==> src/rtl/seq_detector_pkg.sv <==
// Shared constants for the programmable sequence detector: reset defaults,
// the overlap-mode encoding and the helper that sizes the length field.
package seq_detector_pkg;

  // A length field must be able to hold the value PAT_W itself.
  function automatic int len_w(input int pat_w);
    return $clog2(pat_w) + 1;
  endfunction

  localparam logic [31:0] DEF_PATTERN_BITS = 32'h0000_0005;
  localparam int          DEF_LEN_VAL      = 3;
  localparam logic        OVERLAP_ON       = 1'b1;
  localparam logic        DEF_OVERLAP_VAL  = OVERLAP_ON;

endpackage

==> src/rtl/sat_counter.sv <==
// Saturating up-counter with a synchronous clear that overrides increments.
module sat_counter #(
  parameter int CNT_W = 16
) (
  input  logic             clk,
  input  logic             rst,
  input  logic             inc,
  input  logic             clr,
  output logic [CNT_W-1:0] count
);

  always_ff @(posedge clk or negedge rst) begin
    if (!rst) begin
      count <= '0;
    end else if (clr) begin
      count <= '0;
    end else if (inc && (count != '1)) begin
      count <= count + 1'b1;
    end
  end

endmodule

==> src/rtl/seq_detector_prog.sv <==
// Programmable serial pattern detector: loadable pattern/length, overlap
// selection, qualified input and a registered one-cycle match flag.
module seq_detector_prog
  import seq_detector_pkg::*;
#(
  parameter int               PAT_W       = 8,
  parameter int               CNT_W       = 16,
  parameter logic [PAT_W-1:0] DEF_PATTERN = DEF_PATTERN_BITS[PAT_W-1:0],
  parameter int               DEF_LEN     = DEF_LEN_VAL,
  parameter logic             DEF_OVERLAP = DEF_OVERLAP_VAL,
  localparam int              LEN_W       = len_w(PAT_W)
) (
  input  logic             clk,
  input  logic             rst,
  input  logic             x,
  input  logic             in_valid,
  input  logic             cfg_load,
  input  logic [PAT_W-1:0] cfg_pattern,
  input  logic [LEN_W-1:0] cfg_len,
  input  logic             cfg_overlap,
  input  logic             cnt_clr,
  output logic             y,
  output logic [CNT_W-1:0] match_count
);

  logic [PAT_W-1:0] pattern;
  logic [LEN_W-1:0] len;
  logic             overlap;
  logic [PAT_W-1:0] hist;
  logic [LEN_W-1:0] fill;

  logic             sample;
  logic [PAT_W-1:0] hist_new;
  logic [LEN_W-1:0] fill_new;
  logic [PAT_W-1:0] mask;
  logic             match;
  logic [LEN_W-1:0] len_clamped;

  assign sample      = in_valid && !cfg_load;
  assign len_clamped = (cfg_len > LEN_W'(PAT_W)) ? LEN_W'(PAT_W) : cfg_len;

  // fill never exceeds len, so it only advances until it reaches it.
  always_comb begin
    hist_new = {hist[PAT_W-2:0], x};
    fill_new = (fill == len) ? fill : fill + 1'b1;
    mask     = '0;
    for (int unsigned i = 0; i < PAT_W; i++) begin
      mask[i] = (i < 32'(len));
    end
    match = sample && (len != '0) && (fill_new == len) &&
            (((hist_new ^ pattern) & mask) == '0);
  end

  always_ff @(posedge clk or negedge rst) begin
    if (!rst) begin
      pattern <= DEF_PATTERN;
      len     <= LEN_W'(DEF_LEN);
      overlap <= DEF_OVERLAP;
      hist    <= '0;
      fill    <= '0;
      y       <= 1'b0;
    end else if (cfg_load) begin
      pattern <= cfg_pattern;
      len     <= len_clamped;
      overlap <= cfg_overlap;
      fill    <= '0;
      y       <= 1'b0;
    end else if (in_valid) begin
      hist <= hist_new;
      // Non-overlapping mode must see a full fresh pattern after each hit.
      fill <= (match && (overlap != OVERLAP_ON)) ? '0 : fill_new;
      y    <= match;
    end else begin
      y <= 1'b0;
    end
  end

  sat_counter #(
    .CNT_W(CNT_W)
  ) u_count (
    .clk  (clk),
    .rst  (rst),
    .inc  (match),
    .clr  (cnt_clr),
    .count(match_count)
  );

endmodule

==> config.mk <==
export PLATFORM = ihp-sg13g2
export DESIGN_NAME = seq_detector_prog
export DESIGN_NICKNAME = d
export VERILOG_FILES = /design/src/rtl/seq_detector_pkg.sv /design/src/rtl/sat_counter.sv /design/src/rtl/seq_detector_prog.sv
export SDC_FILE = /design/constraint.sdc
export NUM_CORES = 1
export LEC_CHECK = 0
export BUFFER_PORTS_ARGS = -buffer_cell sg13g2_buf_2
export CORE_ASPECT_RATIO = 0.6
export CORE_MARGIN = 20
export CORE_UTILIZATION = 55
export CTS_BUF_LIST = sg13g2_buf_4
export DETAILED_ROUTE_END_ITERATION = 7
export PLACE_DENSITY = 0.88
export SLEW_MARGIN = 0
export SYNTH_ARGS = -nofsm -noshare
export SYNTH_HDL_FRONTEND = slang
export SYNTH_SLANG_ARGS = --single-unit
==> constraint.sdc <==
create_clock -name clk -period 1.75 [get_ports clk]
set_input_delay 0.35 -clock clk [delete_from_list [all_inputs] [get_ports clk]]
set_output_delay 0.35 -clock clk [all_outputs]
set_load 0.01 [all_outputs]
# Yosys cells after proc, flatten, opt, wreduce, memory -nomap -nowiden

Index checks and enable logic that the tools add are counted.

Flip-flop bits (word level): 41

$add $sub $neg: 2
Order comparisons: 9
Eq/ne operators: 3
Mux-type cells: 9
Bitwise operators: 4
Reductions and logical operators: 12

Operators by type and width:

| kind                                                                | count |
|---|---|
| 16-bit 2-to-1 mux                                                   | 2 |
| 4-bit 2-to-1 mux                                                    | 5 |
| 16-bit by 1-bit adder with 16-bit output, second input constant     | 1 |
| 3-bit by 4-bit < comparator with 1-bit output, first input constant | 4 |
| 16-bit != test, second input constant                               | 1 |
| 8-bit bitwise AND                                                   | 1 |
| 4-bit equality test                                                 | 2 |
| 8-bit zero test                                                     | 1 |
| 1-bit by 4-bit < comparator with 1-bit output, first input constant | 2 |
| 2-bit by 4-bit < comparator with 1-bit output, first input constant | 2 |
| 8-bit bitwise XOR                                                   | 1 |
| 1-bit logical AND                                                   | 6 |
| 4-bit by 1-bit adder with 4-bit output, second input constant       | 1 |
| 4-bit > comparator, second input constant                           | 1 |
| 2-bit nonzero test                                                  | 2 |
| 4-bit nonzero test                                                  | 1 |
| 1-bit 2-to-1 mux                                                    | 2 |
| 1-bit NOT                                                           | 2 |
| 2-bit AND reduction                                                 | 1 |
| 1-bit zero test                                                     | 1 |

# Longest topological paths before layout

Gate-level depths: netlist (run 1).

Depth in word-level cells: 9
Mapped depth: 10
Mapped depth without buffers: 8

# Modules after synthesis

Synthesis (run 1) repeated with hierarchy kept, for this count alone.

Cell total of the unflattened synthesis: 222
Area total of the unflattened synthesis: 3,969.8 µm²

By module, submodules not included:

| module            | instances | cells each | area each (µm²) | sequential area each (µm²) |
|---|---|---|---|---|
| seq_detector_prog | 1         | 133        | 2,503.8         | 1,224.7 |
| sat_counter       | 1         | 89         | 1,466.0         | 783.8 |

# Least setup slack after synthesis (run 1)

No wires, ideal clock.

Path type: input port to flip-flop
Start: in cfg_load
End: reg u_count.count[8]
Arrival time: 1.441 ns
Data required time: 1.628 ns
Setup slack: 0.187 ns
Cell stages on the path: 9
Buffers on the path: 2
Cell sequence: buf_4 -> nor2b_1 -> buf_2 -> nand2_1 -> a221oi_1 -> and4_1 -> nand2_2 -> nor4_1 -> mux2_1

Word-level cells in the longest chain between the ends: 7

RTL lines:

| item                                | line                    | RTL |
|---|---|---|
| start, declared                     | seq_detector_prog.sv:17 | `input logic cfg_load,` |
| 1-bit zero test                     | seq_detector_prog.sv:39 | `assign sample = in_valid && !cfg_load;` |
| 1-bit logical AND                   | seq_detector_prog.sv:39 |  |
| 1-bit logical AND (3 in a row)      | seq_detector_prog.sv:50 | `match = sample && (len != '0) && (fill_new == len) &&` |
| 1-bit logical AND                   | sat_counter.sv:17       | `end else if (inc && (count != '1)) begin` |
| 2-bit nonzero test (no source line) | -                       |  |
| end signal, assigned                | sat_counter.sv:18       | `count <= count + 1'b1;` |
| end, declared                       | sat_counter.sv:9        | `output logic [CNT_W-1:0] count` |

Every way passes these cells.
A chain may end at the register's enable or synchronous reset.

# Worst setup path after layout (run 1)

Start: reg fill[3]
End: reg u_count.count[14]

Word-level cells in the longest chain between the ends: 7

RTL lines:

| item                                                                                 | line                    | RTL |
|---|---|---|
| start, declared                                                                      | seq_detector_prog.sv:30 | `logic [LEN_W-1:0] fill;` |
| start signal, assigned                                                               | seq_detector_prog.sv:71 | `fill <= (match && (overlap != OVERLAP_ON)) ? '0 : fill_new;` |
| 4-bit by 1-bit adder with 4-bit output / 4-bit equality test (equally long branches) | seq_detector_prog.sv:45 | `fill_new = (fill == len) ? fill : fill + 1'b1;` |
| 4-bit 2-to-1 mux *                                                                   | seq_detector_prog.sv:45 |  |
| 4-bit equality test *                                                                | seq_detector_prog.sv:50 |  |
| 1-bit logical AND * (2 in a row)                                                     | seq_detector_prog.sv:50 |  |
| 1-bit logical AND *                                                                  | sat_counter.sv:17       |  |
| 2-bit nonzero test (no source line) *                                                | -                       |  |

Every way passes the cells marked *; elsewhere a longest branch is shown, timed or not.

==> impl_metrics.json, run 1 <==
{
  "run_status": "completed",
  "grt_use_total_pct": 6.698,
  "final-hold-violation-count": 0,
  "grt_max_degree": 9,
  "hold_end": "overlap$_DFFE_PN1P_",
  "endpoint_kind": "flip-flop",
  "post-route-drc-count": 0,
  "min-delay-start": "cfg_overlap",
  "syn_inst": 237,
  "r2r_start": "fill[3]$_DFFE_PN0P_",
  "io-pin-count": 36,
  "worstMarginPinSlew_ps": 346.4,
  "rsz0062_at_grt": "true",
  "stdcell_count": 307,
  "antenna_found_initial": 0,
  "cts_tree": "done",
  "area_growth_syn_to_layout_pct": 15.27,
  "routabilityCongestion": 0.5020,
  "max_stage_delay_ps": 210,
  "final_util_pct": 70.45,
  "num_rows": 16,
  "fmax_ghz": 0.5901,
  "nNetsFinal": 321,
  "netSwitchingFraction_pct": 18.24,
  "die_w_microns": 151.4,
  "dp_cells": 287,
  "rrSetupSlack_ps": 60,
  "fin_crit_sh_pct": 96.84,
  "port_buffers": 35,
  "combPwrFrac_pct": 11.4,
  "internal_power_mw": 1.700,
  "yosysWarnings": 1,
  "initial_core_util_pct": 61.12,
  "crit_path_top_delay_cell": "dfrbpq_2",
  "wire_per_inst_microns": 24.48,
  "grt_pass1_wl_microns": 12100,
  "cts_inserted_buffers": 9,
  "num_vias": 1868,
  "cts_hold_buffers": 0,
  "synth-seq-area-share_pct": 49.00,
  "ir_worst_vdd_mv": 4.899,
  "wirelength_microns": 7516,
  "crit_fanout": 7,
  "p_switching_mw": 0.3792,
  "netlist-cell-type-count": 34,
  "power.density_mw_per_mm2": 440.1,
  "diodes": 0,
  "worstSetupStartpointType": "flip-flop",
  "layout-drive-gt1-share_pct": 20.52,
  "dp_hpwl_microns": 5961,
  "cpMostUsedCell": "a221oi_1",
  "netlist_area_sq_mm": 0.004099,
  "clkLatencyLatePin_ps": 220,
  "drt_first_iter_violations": 120,
  "overflow": 0,
  "syn_avg_cell_area_sq_um": 17.29,
  "ant_nets": 0,
  "min_period_ps": 1695,
  "cp.arrival_ps": 1780,
  "taps": 0,
  "drt_pass1_iterations": 4,
  "whs_path_depth": 2,
  "crit_chain": "xor2_1, or3_1, a221oi_1, and4_1, nand2_2, buf_4, buf_1, inv_2, nand3_1, a221oi_1",
  "hold_class": "in -> reg",
  "syn_nets": 256,
  "clockPowerShare_pct": 20.0,
  "r2r.worst_path.cells": 10,
  "cts.reportedPaths.clkPinSlew_ps": 40,
  "setup_viol": 0,
  "p_leak_nw": 154.8,
  "die-area_sq_mm": 0.01618,
  "synth_flop_cell": "dfrbpq_1",
  "core_sq_mm": 0.006706,
  "fillers": 294,
  "cts_buffer_depth": 2,
  "ys_ff_latch": 41,
  "finClkSkew_ps": 5.290,
  "critPathKind": "reg -> reg",
  "cap_viol_max_count": 0,
  "cts_sinks": 41,
  "viasPerCell": 6.085,
  "htree_levels": 3,
  "rr_endpoint": "u_count.count[14]$_DFFE_PN0P_",
  "fanout_violations": 0,
  "grt_pass1_vias": 1974,
  "drv_slew": 0,
  "cts-root-buf": "buf_4",
  "p_seq_share_pct": 68.6,
  "die_height_microns": 106.9,
  "worstPathRequired_ps": 1840,
  "slew_headroom_pct": 86.18
}
==> registers in the layout, summed over array words and instances (netlist names) <==
signal and cells:
y 1, fill 4, u_count.count 16, pattern 8, hist 7, len 4, overlap 1
==> per-layer routing <==
metal	vias to the layer above	wire length, microns	track usage (%)
Metal1	980	-	-
Metal2	830	3743	16.09
Metal3	56	3554	11.40
Metal4	2	213	0
Metal5	-	4	0
==> area by class of cell <==
class | instances | area, sq um | share of cell area [%]
sequential | 41 | 2012 | 42.59
multi-input combinational | 172 | 1925 | 40.75
timing repair buffer | 64 | 540.7 | 11.44
clock buffer | 9 | 130.6 | 2.765
inverter | 14 | 78.02 | 1.651
clock inverter | 7 | 38.10 | 0.8065
==> worst max path at each step <==
stage	start	slack, ps	end
global route	len[3]$_DFFE_PN0P_	-20	u_count.count[14]$_DFFE_PN0P_
floorplan	cfg_load	190	u_count.count[8]$_DFFE_PN0P_
finish	fill[3]$_DFFE_PN0P_	60	u_count.count[14]$_DFFE_PN0P_
detailed placement	in_valid	1	u_count.count[8]$_DFFE_PN0P_
CTS	fill[3]$_DFFE_PN0P_	40	u_count.count[8]$_DFFE_PN0P_
global placement	in_valid	120	u_count.count[7]$_DFFE_PN0P_
==> power by group through the flow <==
stage               sequential, mW  combinational (mW)  clock (mW)
floorplan                     1.42               0.166           0
global placement              1.44               0.218           0
detailed placement            1.44               0.227           0
CTS                           1.42               0.229       0.428
global route                  1.44               0.260       0.467
finish                        1.43               0.237       0.417
==> critical path, delay by kind of cell, from the launching register on <==
kind                   cells  cell delay (ps)
buffers and inverters      3              310
flip-flops                 1              210
AND/OR/NAND/NOR            4              570
AO/OA/AOI/OAI              2              320
XOR/XNOR                   1              140
==> per-stage QoR <==
stage,instance area (sq um),setup TNS [ps],power [mW],hold slack [ps],setup slack (ps)
finish,4725,0,2.079,254.6,55.29
global route,4725,-28.94,2.163,237.2,-17.16
CTS,4678,0,2.082,238.0,36.73
detailed placement,4509,0,1.667,296.7,0.9523
global placement,4509,0,1.655,307.0,118.9
floorplan,4099,0,1.591,290.9,187.4
==> what timing repair did <==
action	4_1_cts	5_1_grt
gates resized for setup	0	4
endpoints found under the hold margin	0	0
setup buffers	0	4
setup endpoints to repair	0	6
==> Yosys cell counts (2+ instances only) <==
cell type / count / area share, %
a21oi_1: 18 / 4.0
a221oi_1: 3 / 1.1
a22oi_1: 2 / 0.53
and2_1: 3 / 0.66
and3_1: 2 / 0.62
and4_1: 2 / 0.71
buf_1: 5 / 0.89
buf_2: 3 / 0.66
dfrbpq_1: 41 / 49
inv_1: 13 / 1.7
mux2_1: 27 / 12
nand2_1: 8 / 1.4
nand2_2: 3 / 0.80
nand2b_1: 6 / 1.3
nand3_1: 3 / 0.66
nand3b_1: 2 / 0.62
nand4_1: 2 / 0.53
nor2_1: 29 / 5.1
nor2b_1: 15 / 3.3
nor3_1: 9 / 2.0
nor3_2: 3 / 1.2
nor4_1: 5 / 1.3
o21ai_1: 12 / 2.7
or3_1: 2 / 0.62
xnor2_1: 8 / 2.8
xor2_1: 3 / 1.1
==> cell usage in the layout, fill, tap and decap left out, drive strengths merged <==
cell / instances
and4: 2
nand2: 11
dfrbpq: 41
xor2: 3
nand2b: 7
and2: 3
mux2: 28
nand4: 2
or2: 2
nor3: 12
a22oi: 2
nand3b: 2
nor2b: 15
nor2: 30
a221oi: 3
inv: 21
a21oi: 18
nand3: 3
buf: 73
or3: 2
and3: 2
xnor2: 8
nor4: 5
o21ai: 12
==> cell families after synthesis <==
| kind of cell | after synthesis | synth area share, % |
|---|---|---|
| and+or+nand+nor | 98 | 22.05 |
| DFF | 41 | 49.00 |
| xor gates and xnor gates | 11 | 3.896 |
| muxes | 28 | 12.44 |
| buffers and inverters | 24 | 4.383 |
| AOI/OAI and AO/OA | 35 | 8.232 |
Power figures use the tool's default switching activity.
==> inputs of run 2 (changes only) <==
--- a/config.mk
+++ b/config.mk
@@ -8,10 +8,10 @@
 export BUFFER_PORTS_ARGS = -buffer_cell sg13g2_buf_2
 export CORE_ASPECT_RATIO = 0.6
 export CORE_MARGIN = 20
-export CORE_UTILIZATION = 55
+export CORE_UTILIZATION = 45
 export CTS_BUF_LIST = sg13g2_buf_4
 export DETAILED_ROUTE_END_ITERATION = 7
-export PLACE_DENSITY = 0.88
+export PLACE_DENSITY = 0.75
 export SLEW_MARGIN = 0
 export SYNTH_ARGS = -nofsm -noshare
 export SYNTH_HDL_FRONTEND = slang
==> run 2 against run 1 <==
Total power up 0.21%. Combinational power is 2% lower. Register-to-register slack improved by 40 ps. Utilization down 14 points. Largest power group unchanged.
==> impl_metrics.json, run 2 (synthesis results as in run 1) <==
{
  "reg_top3": "u_count.count: 16 flops, pattern: 8 flops, hist: 7 flops",
  "fmax_ghz": 0.6039,
  "diodes": 0,
  "slew_headroom_pct": 86.97,
  "combPwrFrac_pct": 11.1,
  "clkLatencyLatePin_ps": 230,
  "cap_viol_max_count": 0,
  "critPathKind": "reg -> reg",
  "setup_ws_ps": 94.01,
  "cts-root-buf": "buf_4",
  "tns_ps": 0,
  "cp.arrival_ps": 1750,
  "netSwitchingFraction_pct": 18.57,
  "p_total_mw": 2.084,
  "internal_power_mw": 1.697,
  "largest_reg_flops": 16,
  "worstMarginPinSlew_ps": 326.7,
  "metal4_length_microns": 119,
  "run_status": "completed",
  "hold_class": "in -> reg",
  "endpoint_kind": "flip-flop",
  "fin_crit_sh_pct": 94.63,
  "taps": 0,
  "cts_buffer_depth": 2,
  "area_growth_syn_to_layout_pct": 14.43,
  "final_common_cell": "dfrbpq_1",
  "cts_inserted_buffers": 9,
  "port_buffers": 35,
  "p_seq_share_pct": 68.5,
  "wirelength_microns": 7354,
  "ir_worst_vdd_mv": 5.243,
  "post-route-drc-count": 0,
  "top_register": "u_count.count",
  "wl_metal3_microns": 3698,
  "drt_first_iter_violations": 86,
  "overflow": 0,
  "layout-drive-gt1-share_pct": 19.67,
  "cts.reportedPaths.clkPinSlew_ps": 50,
  "core_sq_mm": 0.008361,
  "htree_levels": 3,
  "stdcell_count": 305,
  "fanout_violations": 0,
  "setup_viol": 0,
  "crit_fanout": 7,
  "dp_cells": 288,
  "grt_max_degree": 9,
  "finClkSkew_ps": 4.972,
  "min_period_ps": 1656,
  "rsz0062_at_grt": "false",
  "routabilityCongestion": 0.4955,
  "worstSetupStartpointType": "flip-flop",
  "pre_cts_ws_ps": 47.93,
  "viasPerCell": 6.020,
  "die_height_microns": 113.9,
  "ant_nets": 0,
  "cts_tree": "done",
  "worstPathRequired_ps": 1840,
  "final_cell_mix": "dfrbpq_1, buf_2, nor2_1",
  "grt_use_total_pct": 5.695,
  "cts_sinks": 41,
  "grt_pass1_vias": 1988,
  "dp_hpwl_microns": 5851,
  "drv_slew": 0,
  "final-hold-violation-count": 0,
  "nNetsFinal": 319,
  "p_leak_nw": 249.5,
  "wire_per_inst_microns": 24.11,
  "die_w_microns": 163.2,
  "power.density_mw_per_mm2": 444.3,
  "drt_pass1_iterations": 4,
  "num_rows": 18,
  "p_switching_mw": 0.3869,
  "num_vias": 1836,
  "clockPowerShare_pct": 20.3,
  "initial_core_util_pct": 49.02,
  "grt_pass1_wl_microns": 11930,
  "antenna_found_initial": 0,
  "wl_metal2_microns": 3531,
  "die-area_sq_mm": 0.01859,
  "io-pin-count": 36,
  "cts_hold_buffers": 0
}
run 2: changes by cell type in the layout (fill, tap and decap cells not counted), sizes merged:
cell  before  now
buf       73   71
run 2: through the flow:
step	hold WS (ps)	cell area (sq um)	util, %
final	247.0	4690	56.10
after floorplan	290.9	4099	-
after CTS	239.0	4676	55.92
after detailed placement	305.8	4507	53.91
after global routing	229.8	4690	56.10
after global placement	306.7	4507	53.91
run 2: worst paths after layout:
check	cells past startpoint	endpoint	slack (ps)	startpoint
worst min-delay path	2	pattern[0]$_DFFE_PN1P_	250	cfg_pattern[0]
worst max-delay path	10	u_count.count[14]$_DFFE_PN0P_	90	len[3]$_DFFE_PN0P_
max in group asynchronous	3	hist[3]$_DFFE_PN0P_	980	rst
worst max register to register	10	u_count.count[14]$_DFFE_PN0P_	90	len[3]$_DFFE_PN0P_
worst min register to register	2	u_count.count[9]$_DFFE_PN0P_	310	u_count.count[9]$_DFFE_PN0P_
min in group asynchronous	1	pattern[0]$_DFFE_PN1P_	320	rst
run 2: metal layers:
metal | part of all wire [%] | track usage, % | vias up
Metal1 | - | - | 974
Metal2 | 48 | 12.61 | 820
Metal3 | 50 | 10.42 | 40
Metal4 | 1.6 | 0 | 2
Metal5 | 0.068 | 0 | -
run 2: worst max-delay path, cell delays in order, from the launching register on:
cell and delay, ps:
dfrbpq_2 220, xor2_1 140, or3_1 150, a221oi_1 170, and4_1 200, nand2_2 70
buf_2 120, buf_1 100, inv_2 80, nand3_1 90, a221oi_1 170
run 2: power by group through the flow:
stage	sequential, mW	clock, mW	combinational, mW
finish	1.43	0.424	0.232
global route	1.44	0.463	0.260
CTS	1.43	0.433	0.231
detailed placement	1.44	0	0.228
global placement	1.44	0	0.224
floorplan	1.42	0	0.166
run 2: what timing repair did:
action | 4_1_cts | 5_1_grt
endpoints found under the setup margin | 0 | 8
resized for setup | 0 | 3
setup buffers | 0 | 1
endpoints found under the hold margin | 0 | 0
run 2: layout make-up:
type / count / area [sq um]
timing repair buffer: 62 / 517.1
fill: 470 / 3671
inverter: 14 / 78.02
multi-input combinational: 172 / 1914
sequential: 41 / 2012
clock buffer: 9 / 130.6
clock inverter: 7 / 38.10
